===== src/rtl/wb_commit_multi.sv =====
// rtl/wb_commit_multi.sv - multi-lane writeback/commit stage with memory-wait FSM and precise exceptions
// Optional performance counters are enabled by defining WB_PERF_CNT_EN.
module wb_commit_multi #(
  parameter int                 NUM_LANES = 2,
  parameter int                 XLEN      = 32,
  parameter int                 ECODE_W   = 7,
  parameter logic [ECODE_W-1:0] ECODE_INT = {ECODE_W{1'b0}}
) (
  input  logic                          clk,
  input  logic                          areset,
  input  logic [NUM_LANES-1:0]          in_valid,
  input  logic [NUM_LANES*XLEN-1:0]     in_pc,
  input  logic [NUM_LANES*32-1:0]       in_inst,
  input  logic [NUM_LANES-1:0]          in_we,
  input  logic [NUM_LANES*5-1:0]        in_rd,
  input  logic [NUM_LANES*XLEN-1:0]     in_data,
  input  logic [NUM_LANES-1:0]          in_mem,
  input  logic [NUM_LANES-1:0]          in_exc,
  input  logic [NUM_LANES*ECODE_W-1:0]  in_ecode,
  input  logic [NUM_LANES*XLEN-1:0]     in_badv,
  input  logic                          cpu_interrupt,
  input  logic                          mem_resp_valid,
  input  logic [XLEN-1:0]               mem_resp_data,
  output logic                          wb_allowin,
  output logic [NUM_LANES-1:0]          wb_we,
  output logic [NUM_LANES*5-1:0]        wb_rd,
  output logic [NUM_LANES*XLEN-1:0]     wb_data,
  output logic [NUM_LANES-1:0]          commit_valid,
  output logic [NUM_LANES*XLEN-1:0]     commit_pc,
  output logic [NUM_LANES*32-1:0]       commit_inst,
  output logic                          exc_valid,
  output logic [ECODE_W-1:0]            exc_ecode,
  output logic [XLEN-1:0]               exc_era,
  output logic [XLEN-1:0]               exc_badv,
  output logic                          flush_out
`ifdef WB_PERF_CNT_EN
  ,
  output logic [31:0]                   perf_retired,
  output logic [31:0]                   perf_mem_stall,
  output logic [15:0]                   perf_flush
`endif
);

  typedef enum logic [1:0] {S_IDLE, S_MEM_WAIT, S_FLUSH} state_e;

  state_e                       state_q;
  logic [NUM_LANES-1:0]         wb_we_q, commit_valid_q;
  logic [NUM_LANES*5-1:0]       wb_rd_q;
  logic [NUM_LANES*XLEN-1:0]    wb_data_q, commit_pc_q;
  logic [NUM_LANES*32-1:0]      commit_inst_q;
  logic                         exc_valid_q;
  logic [ECODE_W-1:0]           exc_ecode_q;
  logic [XLEN-1:0]              exc_era_q, exc_badv_q;

  logic [NUM_LANES-1:0]         keep, mem_sel;
  logic                         exc_hit;
  logic [ECODE_W-1:0]           sel_ecode;
  logic [XLEN-1:0]              sel_era, sel_badv;
  logic                         allowin, accept;

  logic [NUM_LANES-1:0]         wb_we_d, commit_valid_d;
  logic [NUM_LANES*5-1:0]       wb_rd_d;
  logic [NUM_LANES*XLEN-1:0]    wb_data_d, commit_pc_d;
  logic [NUM_LANES*32-1:0]      commit_inst_d;

  // Walk lanes oldest-first: the first excepting lane (any valid lane on an
  // interrupt) stops the walk, so everything younger is squashed and only an
  // older memory lane can stall the bundle.
  always_comb begin
    keep      = '0;
    mem_sel   = '0;
    exc_hit   = 1'b0;
    sel_ecode = '0;
    sel_era   = '0;
    sel_badv  = '0;
    for (int i = 0; i < NUM_LANES; i++) begin
      if (!exc_hit) begin
        if (in_valid[i] && (cpu_interrupt || in_exc[i])) begin
          exc_hit   = 1'b1;
          sel_ecode = cpu_interrupt ? ECODE_INT : in_ecode[i*ECODE_W +: ECODE_W];
          sel_era   = in_pc[i*XLEN +: XLEN];
          sel_badv  = in_badv[i*XLEN +: XLEN];
        end else begin
          keep[i] = in_valid[i];
          if (in_valid[i] && in_mem[i] && (mem_sel == '0)) mem_sel[i] = 1'b1;
        end
      end
    end
  end

  always_comb begin
    allowin = 1'b0;
    case (state_q)
      S_IDLE:     allowin = ~(|mem_sel) | mem_resp_valid;
      S_MEM_WAIT: allowin = mem_resp_valid;
      default:    allowin = 1'b0;
    endcase
  end

  assign accept     = allowin & (|in_valid);
  assign wb_allowin = allowin & ~areset;

  // Lanes that do not retire drive zeros so nothing stale leaks downstream.
  always_comb begin
    wb_we_d        = '0;
    wb_rd_d        = '0;
    wb_data_d      = '0;
    commit_valid_d = '0;
    commit_pc_d    = '0;
    commit_inst_d  = '0;
    for (int i = 0; i < NUM_LANES; i++) begin
      if (accept && keep[i]) begin
        commit_valid_d[i]           = 1'b1;
        commit_pc_d[i*XLEN +: XLEN] = in_pc[i*XLEN +: XLEN];
        commit_inst_d[i*32 +: 32]   = in_inst[i*32 +: 32];
        wb_rd_d[i*5 +: 5]           = in_rd[i*5 +: 5];
        wb_data_d[i*XLEN +: XLEN]   = (mem_sel[i] && in_we[i]) ? mem_resp_data
                                                               : in_data[i*XLEN +: XLEN];
        wb_we_d[i]                  = in_we[i] && (in_rd[i*5 +: 5] != 5'd0);
      end
    end
  end

  always_ff @(posedge clk or posedge areset) begin
    if (areset) begin
      state_q        <= S_IDLE;
      wb_we_q        <= '0;
      wb_rd_q        <= '0;
      wb_data_q      <= '0;
      commit_valid_q <= '0;
      commit_pc_q    <= '0;
      commit_inst_q  <= '0;
      exc_valid_q    <= 1'b0;
      exc_ecode_q    <= '0;
      exc_era_q      <= '0;
      exc_badv_q     <= '0;
    end else begin
      wb_we_q        <= wb_we_d;
      wb_rd_q        <= wb_rd_d;
      wb_data_q      <= wb_data_d;
      commit_valid_q <= commit_valid_d;
      commit_pc_q    <= commit_pc_d;
      commit_inst_q  <= commit_inst_d;
      exc_valid_q    <= accept & exc_hit;
      exc_ecode_q    <= (accept && exc_hit) ? sel_ecode : '0;
      exc_era_q      <= (accept && exc_hit) ? sel_era   : '0;
      exc_badv_q     <= (accept && exc_hit) ? sel_badv  : '0;
      case (state_q)
        S_IDLE: begin
          if (accept)            state_q <= exc_hit ? S_FLUSH : S_IDLE;
          else if (|mem_sel)     state_q <= S_MEM_WAIT;
        end
        S_MEM_WAIT: begin
          if (accept)            state_q <= exc_hit ? S_FLUSH : S_IDLE;
        end
        default:                 state_q <= S_IDLE;
      endcase
    end
  end

  assign wb_we        = wb_we_q;
  assign wb_rd        = wb_rd_q;
  assign wb_data      = wb_data_q;
  assign commit_valid = commit_valid_q;
  assign commit_pc    = commit_pc_q;
  assign commit_inst  = commit_inst_q;
  assign exc_valid    = exc_valid_q;
  assign exc_ecode    = exc_ecode_q;
  assign exc_era      = exc_era_q;
  assign exc_badv     = exc_badv_q;
  assign flush_out    = exc_valid_q;

`ifdef WB_PERF_CNT_EN
  logic [31:0] perf_retired_q, perf_mem_stall_q, retire_cnt;
  logic [15:0] perf_flush_q;

  always_comb begin
    retire_cnt = '0;
    for (int i = 0; i < NUM_LANES; i++) retire_cnt = retire_cnt + {31'd0, commit_valid_q[i]};
  end

  always_ff @(posedge clk or posedge areset) begin
    if (areset) begin
      perf_retired_q   <= '0;
      perf_mem_stall_q <= '0;
      perf_flush_q     <= '0;
    end else begin
      perf_retired_q <= perf_retired_q + retire_cnt;
      if (state_q == S_MEM_WAIT) perf_mem_stall_q <= perf_mem_stall_q + 32'd1;
      if (exc_valid_q && (perf_flush_q != 16'hFFFF)) perf_flush_q <= perf_flush_q + 16'd1;
    end
  end

  assign perf_retired   = perf_retired_q;
  assign perf_mem_stall = perf_mem_stall_q;
  assign perf_flush     = perf_flush_q;
`endif

endmodule


===== config.mk =====
export PLATFORM = asap7
export DESIGN_NAME = wb_commit_multi
export DESIGN_NICKNAME = d
export VERILOG_FILES = /design/src/rtl/wb_commit_multi.sv
export SDC_FILE = /design/constraint.sdc
export NUM_CORES = 1
export LEC_CHECK = 0
export BUFFER_PORTS_ARGS = -buffer_cell BUFx2_ASAP7_75t_R
export CELL_PAD_IN_SITES_DETAIL_PLACEMENT = 2
export CELL_PAD_IN_SITES_GLOBAL_PLACEMENT = 2
export CORE_MARGIN = 1
export CORE_UTILIZATION = 30
export CORNER = BC
export CTS_CLUSTER_SIZE = 10
export DETAILED_ROUTE_END_ITERATION = 6
export PLACE_DENSITY = 0.93
export SYNTH_ARGS = -nofsm -noshare
export SYNTH_HDL_FRONTEND = slang
export SYNTH_SLANG_ARGS = --single-unit

===== constraint.sdc =====
# times in ps, capacitances in fF
create_clock -name clk -period 1345 [get_ports clk]
set_clock_uncertainty 15 [all_clocks]
set_input_delay 269 -clock clk [delete_from_list [all_inputs] [get_ports clk]]
set_output_delay 269 -clock clk [all_outputs]
set_load 0.5 [all_outputs]

After elaboration in Yosys (flattened, before gate mapping)
Index checks and enable logic that the tools add are counted.
{"block": "totals", "ff_bits": 280, "input_bits": 324, "wordCells": 86, "out_inout_bits": 280}
{"block": "op_classes", "bitwise_logic": 7, "n_mux": 45, "n_eq_ne": 3, "reduce_logical": 20}
{"operator": "$mux W32", "n": 16}
{"operator": "$mux W7", "n": 6}
{"operator": "$mux W1", "n": 15}
{"operator": "$logic_and A1 B1 Y1", "n": 12}
{"operator": "$mux W5", "n": 2}
{"operator": "$reduce_bool A5 Y1", "n": 2}
{"operator": "$mux W2", "n": 4}
{"operator": "$pmux W2 S2", "n": 1}
{"operator": "$reduce_or A2 Y1", "n": 2}
{"operator": "$and A1 B1 Y1", "n": 3}
{"operator": "$ne A3 B3 Y1 const B", "n": 1}
{"operator": "$not A1 Y1", "n": 3}
{"operator": "$eq A2 B1 Y1 const B", "n": 1}
{"operator": "$logic_not A2 Y1", "n": 1}
{"operator": "$logic_or A1 B1 Y1", "n": 2}
{"operator": "$ne A2 B2 Y1 const B", "n": 1}
{"operator": "$pmux W1 S2", "n": 1}
{"operator": "$reduce_and A2 Y1", "n": 1}
{"operator": "$or A1 B1 Y1", "n": 1}

Depth between registers and ports, before layout
Gate-level depths: netlist of run 1.
{"block": "depth", "word_depth": 15, "mapped_depth": 7, "depth_no_buf": 4}

Worst setup path before layout of run 1
Ideal clock, no wire load.
{"block": "synth_timing", "path_kind": "in2out", "start": "input port areset", "end": "output port wb_allowin", "arrival_ps": 923.5, "path_stages": 2, "n_path_buf": 0, "t_required_ps": 1061.0, "path_slack_ps": 137.5, "path_cell_list": "INVx1 > AND2x2"}
{"block": "synth_via", "elab_chain_len": 2}
{"item": "start, declared", "line": "10", "rtl": "input logic areset,"}
{"item": "$not A1 Y1", "line": "101", "rtl": "assign wb_allowin = allowin & ~areset;"}
{"item": "$and A1 B1 Y1", "line": "101"}
{"item": "end, declared", "line": "24", "rtl": "output logic wb_allowin,"}
Every way passes these cells.

Worst setup path after layout of run 1
{"block": "layout_timing", "start": "input port in_mem[0]", "end": "output port wb_allowin"}
{"block": "layout_via", "elab_chain_len": 13}
{"item": "start, declared", "line": "17", "rtl": "input logic [NUM_LANES-1:0] in_mem,"}
{"item": "$logic_and A1 B1 Y1 (*)", "line": "85", "rtl": "if (in_valid[i] && in_mem[i] && (mem_sel == '0)) mem_sel[i] = 1'b1;"}
{"item": "$mux W1 (*)", "line": "85"}
{"item": "$mux W1 (*)", "line": "78", "rtl": "if (in_valid[i] && (cpu_interrupt || in_exc[i])) begin"}
{"item": "$not A1 Y1", "line": "85"}
{"item": "$logic_and A1 B1 Y1", "line": "85"}
{"item": "$mux W1", "line": "85"}
{"item": "$mux W1", "line": "78"}
{"item": "$mux W1", "line": "77", "rtl": "if (!exc_hit) begin"}
{"item": "$reduce_or A2 Y1 (*)", "line": "94", "rtl": "S_IDLE: allowin = ~(|mem_sel) | mem_resp_valid;"}
{"item": "$not A1 Y1 (*)", "line": "94"}
{"item": "$or A1 B1 Y1 (*)", "line": "94"}
{"item": "$pmux W1 S2 (*)", "line": "93", "rtl": "case (state_q)"}
{"item": "$and A1 B1 Y1 (*)", "line": "101"}
Mark *: on every way between the ends. The rest lies on a longest branch, timed or not.

==> results.cfg, run 1 <==
[status]
status = completed

[power_and_ir_drop]
vdd_drop_max_uv = 1090
total_power_w = 0.000736
leakagePower_nw = 111
p_per_area_nw_per_um2 = 3080

[sta]
hold_slack_ps = 59.6
fin_crit_sh_pct = 51.7
fin_ws_ps = 650
setup_violations = 0
tns_ps = 0
rsz0062_at_grt = no
worstMarginPinSlew_ps = 274
hold_viol = 0
slew_headroom_pct = 14.2
fin_crit_ps = 695
fmax_mhz = 1440
finalMaxSlewViolations = 0

[synthesis]
yosysTopAreaCell = DFFASRHQNx1
synthTopCellsByCount = INVx1, DFFASRHQNx1, AND3x1, AND2x2, AO22x1
synth_top_cell_area_share_pct = 61.4
ys.flop_type = DFFASRHQNx1
synth_area_sq_um = 173
async_flop_share_pct = 100
synth_area_leaders = DFFASRHQNx1, AND3x1, INVx1
avgSynthCellArea_sq_um = 0.151
ys_types = 21
synth_cells = 1145
ys_ff_latch = 280
synth_warnings = 1
yosysMostFrequentCell = INVx1
yosysSeqAreaShare_pct = 61.4

[setup_path]
ff2ff_setup_slack_ps = 954
path_class = in2out
crit_fanout = 34
required_ps = 1061
worstReg2RegStart = state_q[1]
worstSetupEndpointType = output pin
crit_path_top_delay_cell = BUFx2
cp-start-kind = primary input
cp_cell_sequence = BUFx2 -> AND2x4 -> AO21x1 -> OAI21x1 -> AND2x2 -> BUFx2
slowest_delay_ps = 45
cp_common_cell = BUFx2
crit_path_start = in_mem[0]
cp.arrival_ps = 411

[layout]
finalNonFillerCells = 2165
final_nets = 2314
layout-drive-gt1-share_pct = 41.5
syn_to_final_growth_pct = 38.4
n_antenna_cell = 0
n_fill_cell = 3503

[job]
max-cap-violations = 0

[clocking]
clk_latency_ps = 74
cts.path.max_buffers = 3
ctsResizeCount = 0
cts_tree = done
clk_pin_slew_worst_paths_ps = 10
cts_made_buffers = 31
cts_root_buf = BUFx8
cts_setup_buffers = 0
h-tree-depth = 1
cts.sinks = 280
cts_hold_buf = 0

[floorplan]
die_x_microns = 26.0
initial_core_util_pct = 30.4
row_count = 88
die_area_sq_um = 676
core_sq_um = 568
die_y_microns = 26.0
ioPinCount = 604

[placement]
dpl_worst_slack_ps = 650
gp_congestion = 0.581
placed_cells = 2132
dp.final_hpwl_mm = 4.76
io_buffers = 603

[detailed_routing]
routedLengthm2_mm = 1.93
dr.first_iter.drc_count = 237
wl_m3_mm = 2.91
drtPass1Iterations = 4
ant_nets = 0
wl_m4_microns = 944
drc = 0
vias = 13925
wirelength_mm = 6.27
via_per_inst = 6.43
wl_per_cell_microns = 2.89

[global_routing]
grt_pass1_vias = 14245
grt_overflow_total = 0
grt_max_degree = 126
grt_first_pass_wirelength_mm = 8.96
grt.total_usage_pct = 10.8

[hold_path]
hp-start = state_q[0]
hold_path.class = reg2reg
[cell families (layout without fill, tap and decap cells)]
kind of cell / count (synthesis) / in the layout / share of synthesized area, %
AO/OA/AOI/OAI: 148 / 148 / 9.79
AND/OR/NAND/NOR: 355 / 355 / 18.1
buffers and inverters: 361 / 926 / 10.7
other: 1 / 280 / 0.0253
flip-flops: 280 / 280 / 61.4
[registers in the layout (all words and copies together), names as in the netlist, 7 cells and up]
signal and count:
commit_pc 64, wb_rd 10, wb_data 64, commit_inst 64
exc_ecode 7, exc_era 32, exc_badv 32
[layout make-up]
type,count,area (sq um),area share (%)
Clock inverter,1,0.146,0.0610
Multi-Input combinational cell,503,48.2,20.1
Clock buffer,31,9.51,3.98
Sequential cell,280,106,44.4
Tap cell,176,5.13,2.15
Tie cell,280,12.2,5.12
Inverter,281,12.3,5.15
Timing Repair Buffer,613,45.5,19.0
[critical path: cells and delay by family]
family,cells,cell delay [ps]
AOI/OAI and AO/OA,2,31
and+or+nand+nor,2,48
buffers and inverters,2,59
[through the flow]
stage               util [%]  instance area [sq um]
floorplan                  -                    185
global placement        40.3                    229
detailed placement      40.3                    229
CTS                     42.0                    239
global route            42.1                    239
finish                  42.1                    239
[cells in the final DEF (no fill, tap or decap)]
master and count:
BUFx2 603, INVx1 280, DFFASRHQNx1 280, TIEHIx1 280, AND3x1 206, AND2x2 139
AO22x1 71, OA21x2 35, AO21x1 34, BUFx16f 30, BUFx3 5, NAND2x1 4
OA211x2 3, BUFx8 3, BUFx6f 3, AOI211x1 2, OAI21x1 2, OR5x1 2
NOR2x2 1, AND2x4 1, NOR2x1 1, INVx3 1, AOI21x1 1, AND4x1 1
INVx8 1
[final timing paths]
check / to / depth (start not counted)
min in group asynchronous: commit_inst[34] / 2
worst min-delay path: state_q[0] / 3
max in group asynchronous: exc_badv[26] / 4
worst min register to register: state_q[0] / 3
worst max register to register: wb_we[0] / 7
worst max-delay path: wb_allowin / 6
[metal layers]
metal | GRT usage, % | vias to the layer above
M2 | 20.2 | 7568
M7 | 0 | -
M4 | 6.90 | 356
M6 | 0 | 0
M5 | 4.70 | 6
M3 | 21.7 | 1077
M1 | - | 4918
[power by group]
| part | switching [W] | internal (W) |
|---|---|---|
| logic | 0.000101 | 0.0000760 |
| registers | 0.00000773 | 0.000220 |
| clock network | 0.000127 | 0.000204 |
No activity file was read; power rests on OpenSTA's default activity.
==> run 2: changes to the inputs <==
clock period = 670 ps   (was 1345 ps; I/O delays follow)
==> run 2 against run 1 <==
Clock-buffer cell count did not move. Final cell count barely moved. Utilization about the same. Register-to-register slack worse by 680 ps. Combinational power rose by 100%. Hold slack got worse by 8.3 ps. Sequential share of layout area about the same. Total power up 100%. Largest power group unchanged. Wire length fell by 0.30%. Global-route usage about the same.
==> results.cfg, run 2 (synthesis gave the netlist of run 1 again) <==
[status]
status = completed

[floorplan]
ioPinCount = 604
die_area_sq_um = 676
row_count = 88
die_x_microns = 26.0
initial_core_util_pct = 30.4
die_y_microns = 26.0
core_sq_um = 568

[power_and_ir_drop]
intPower_w = 0.00100
switchingPower_w = 0.000471
vdd_drop_max_uv = 2760
seqPwrFrac_pct = 31.0
p_per_area_nw_per_um2 = 6160
leakagePower_nw = 111
power.share.switching_pct = 31.9
combPwrFrac_pct = 24.1
p_clk_share_pct = 44.9

[setup_path]
required_ps = 711
cp-start-kind = primary input
crit_fanout = 86
crit_path_top_delay_cell = BUFx2
cp_cell_sequence = BUFx2 -> AND2x4 -> AO21x1 -> OAI21x1 -> BUFx3 -> BUFx6f -> BUFx16f -> AND3x1
slowest_delay_ps = 44
path_class = in2reg
cp.arrival_ps = 498
ff2ff_setup_slack_ps = 274
worstSetupEndpointType = flip-flop

[layout]
fin_util_pct = 42.1
n_fill_cell = 3494
layout-drive-gt1-share_pct = 41.5
multi_input_area_sq_um = 48.2
seq_area_sq_um = 106
final_nets = 2315
n_antenna_cell = 0
final_common_cell = BUFx2
syn_to_final_growth_pct = 38.6
most-common-layout-cells = BUFx2, INVx1, DFFASRHQNx1, TIEHIx1, AND3x1

[sta]
fin_crit_sh_pct = 68.3
worstMarginPinSlew_ps = 296
rsz0062_at_grt = no
fin_crit_ps = 458
tns_ps = 0
finalMaxSlewViolations = 0
slew_headroom_pct = 7.44
fmax_mhz = 2190
setup_violations = 0
hold_viol = 0

[global_routing]
grt_overflow_total = 0
grt.total_usage_pct = 10.8
grt_first_pass_wirelength_mm = 8.98
grt_pass1_vias = 14316
grt_max_degree = 138

[detailed_routing]
ant_nets = 0
dr.first_iter.drc_count = 178
wl_m3_mm = 2.99
via_per_inst = 6.35
drc = 0
vias = 13757
wl_m4_microns = 951
wl_per_cell_microns = 2.88
drtPass1Iterations = 4
wirelength_mm = 6.25
routedLengthm2_mm = 1.91

[clocking]
clk_pin_slew_worst_paths_ps = 9
cts_setup_buffers = 0
cts.sinks = 280
cts_tree = done
cts_root_buf = BUFx8
ctsResizeCount = 0
cts_hold_buf = 0
cts.path.max_buffers = 3
h-tree-depth = 1
clk_latency_ps = 78
cts_made_buffers = 31

[placement]
gp_congestion = 0.591
dp.final_hpwl_mm = 4.74
io_buffers = 603

[job]
max-cap-violations = 0

[hold_path]
hold_path.class = in2async
[run 2: cell types whose count changed in the layout (fill, tap and decap cells not counted)]
cell | before | now
INVx5 | 0 | 1
BUFx10 | 0 | 1
INVx3 | 1 | 0
[run 2: path summary, 6_finish.rpt]
kind                        startpoint              end  depth (start not counted)
min                             areset  commit_inst[38]                          2
max                          in_mem[0]       exc_era[3]                          8
max reg2reg                 state_q[1]       exc_era[3]                          7
min in group clk           in_inst[31]  commit_inst[31]                          2
max in group asynchronous       areset    commit_pc[11]                          4
min reg2reg                 state_q[1]       state_q[0]                          1
[run 2: area by class of cell]
class	instances	area share, %
Clock inverter	1	0.0609
Tap cell	176	2.14
Sequential cell	280	44.3
Multi-Input combinational cell	503	20.1
Clock buffer	31	3.97
Timing Repair Buffer	614	19.1
Inverter	281	5.16
Tie cell	280	5.12
[run 2: layer usage]
metal	up-vias	global-route usage (%)
M1	4920	-
M2	7413	19.8
M3	1103	22.8
M4	319	6.79
M6	0	0
M7	-	0
M5	2	3.83
[run 2: power by group through the flow]
stage                     registers [W]  clock network (W)  logic (W)
after floorplan                0.000462                  0   0.000233
after global placement         0.000463                  0   0.000338
after detailed placement       0.000465                  0   0.000345
after CTS                      0.000458           0.000670   0.000347
after global routing           0.000459           0.000689   0.000372
final                          0.000457           0.000663   0.000355
[run 2: metrics by stage]
stage | hold WS [ps] | power (W) | instances | area, sq um | worst slack, ps
CTS | 43.7 | 0.00147 | 2164 | 239 | 245
floorplan | 54.1 | 0.000695 | 1424 | 185 | 44.6
finish | 51.3 | 0.00148 | 2166 | 239 | 212
detailed placement | 59.9 | 0.000810 | 2132 | 229 | 211
global placement | 58.3 | 0.000801 | 2131 | 229 | 220
global route | 48.0 | 0.00152 | 2166 | 239 | 228
[run 2: worst max-delay path: cells and delay by family]
kind	cells	cell delay, ps
simple gates	2	70
buf+inv	4	147
compound gates	2	32
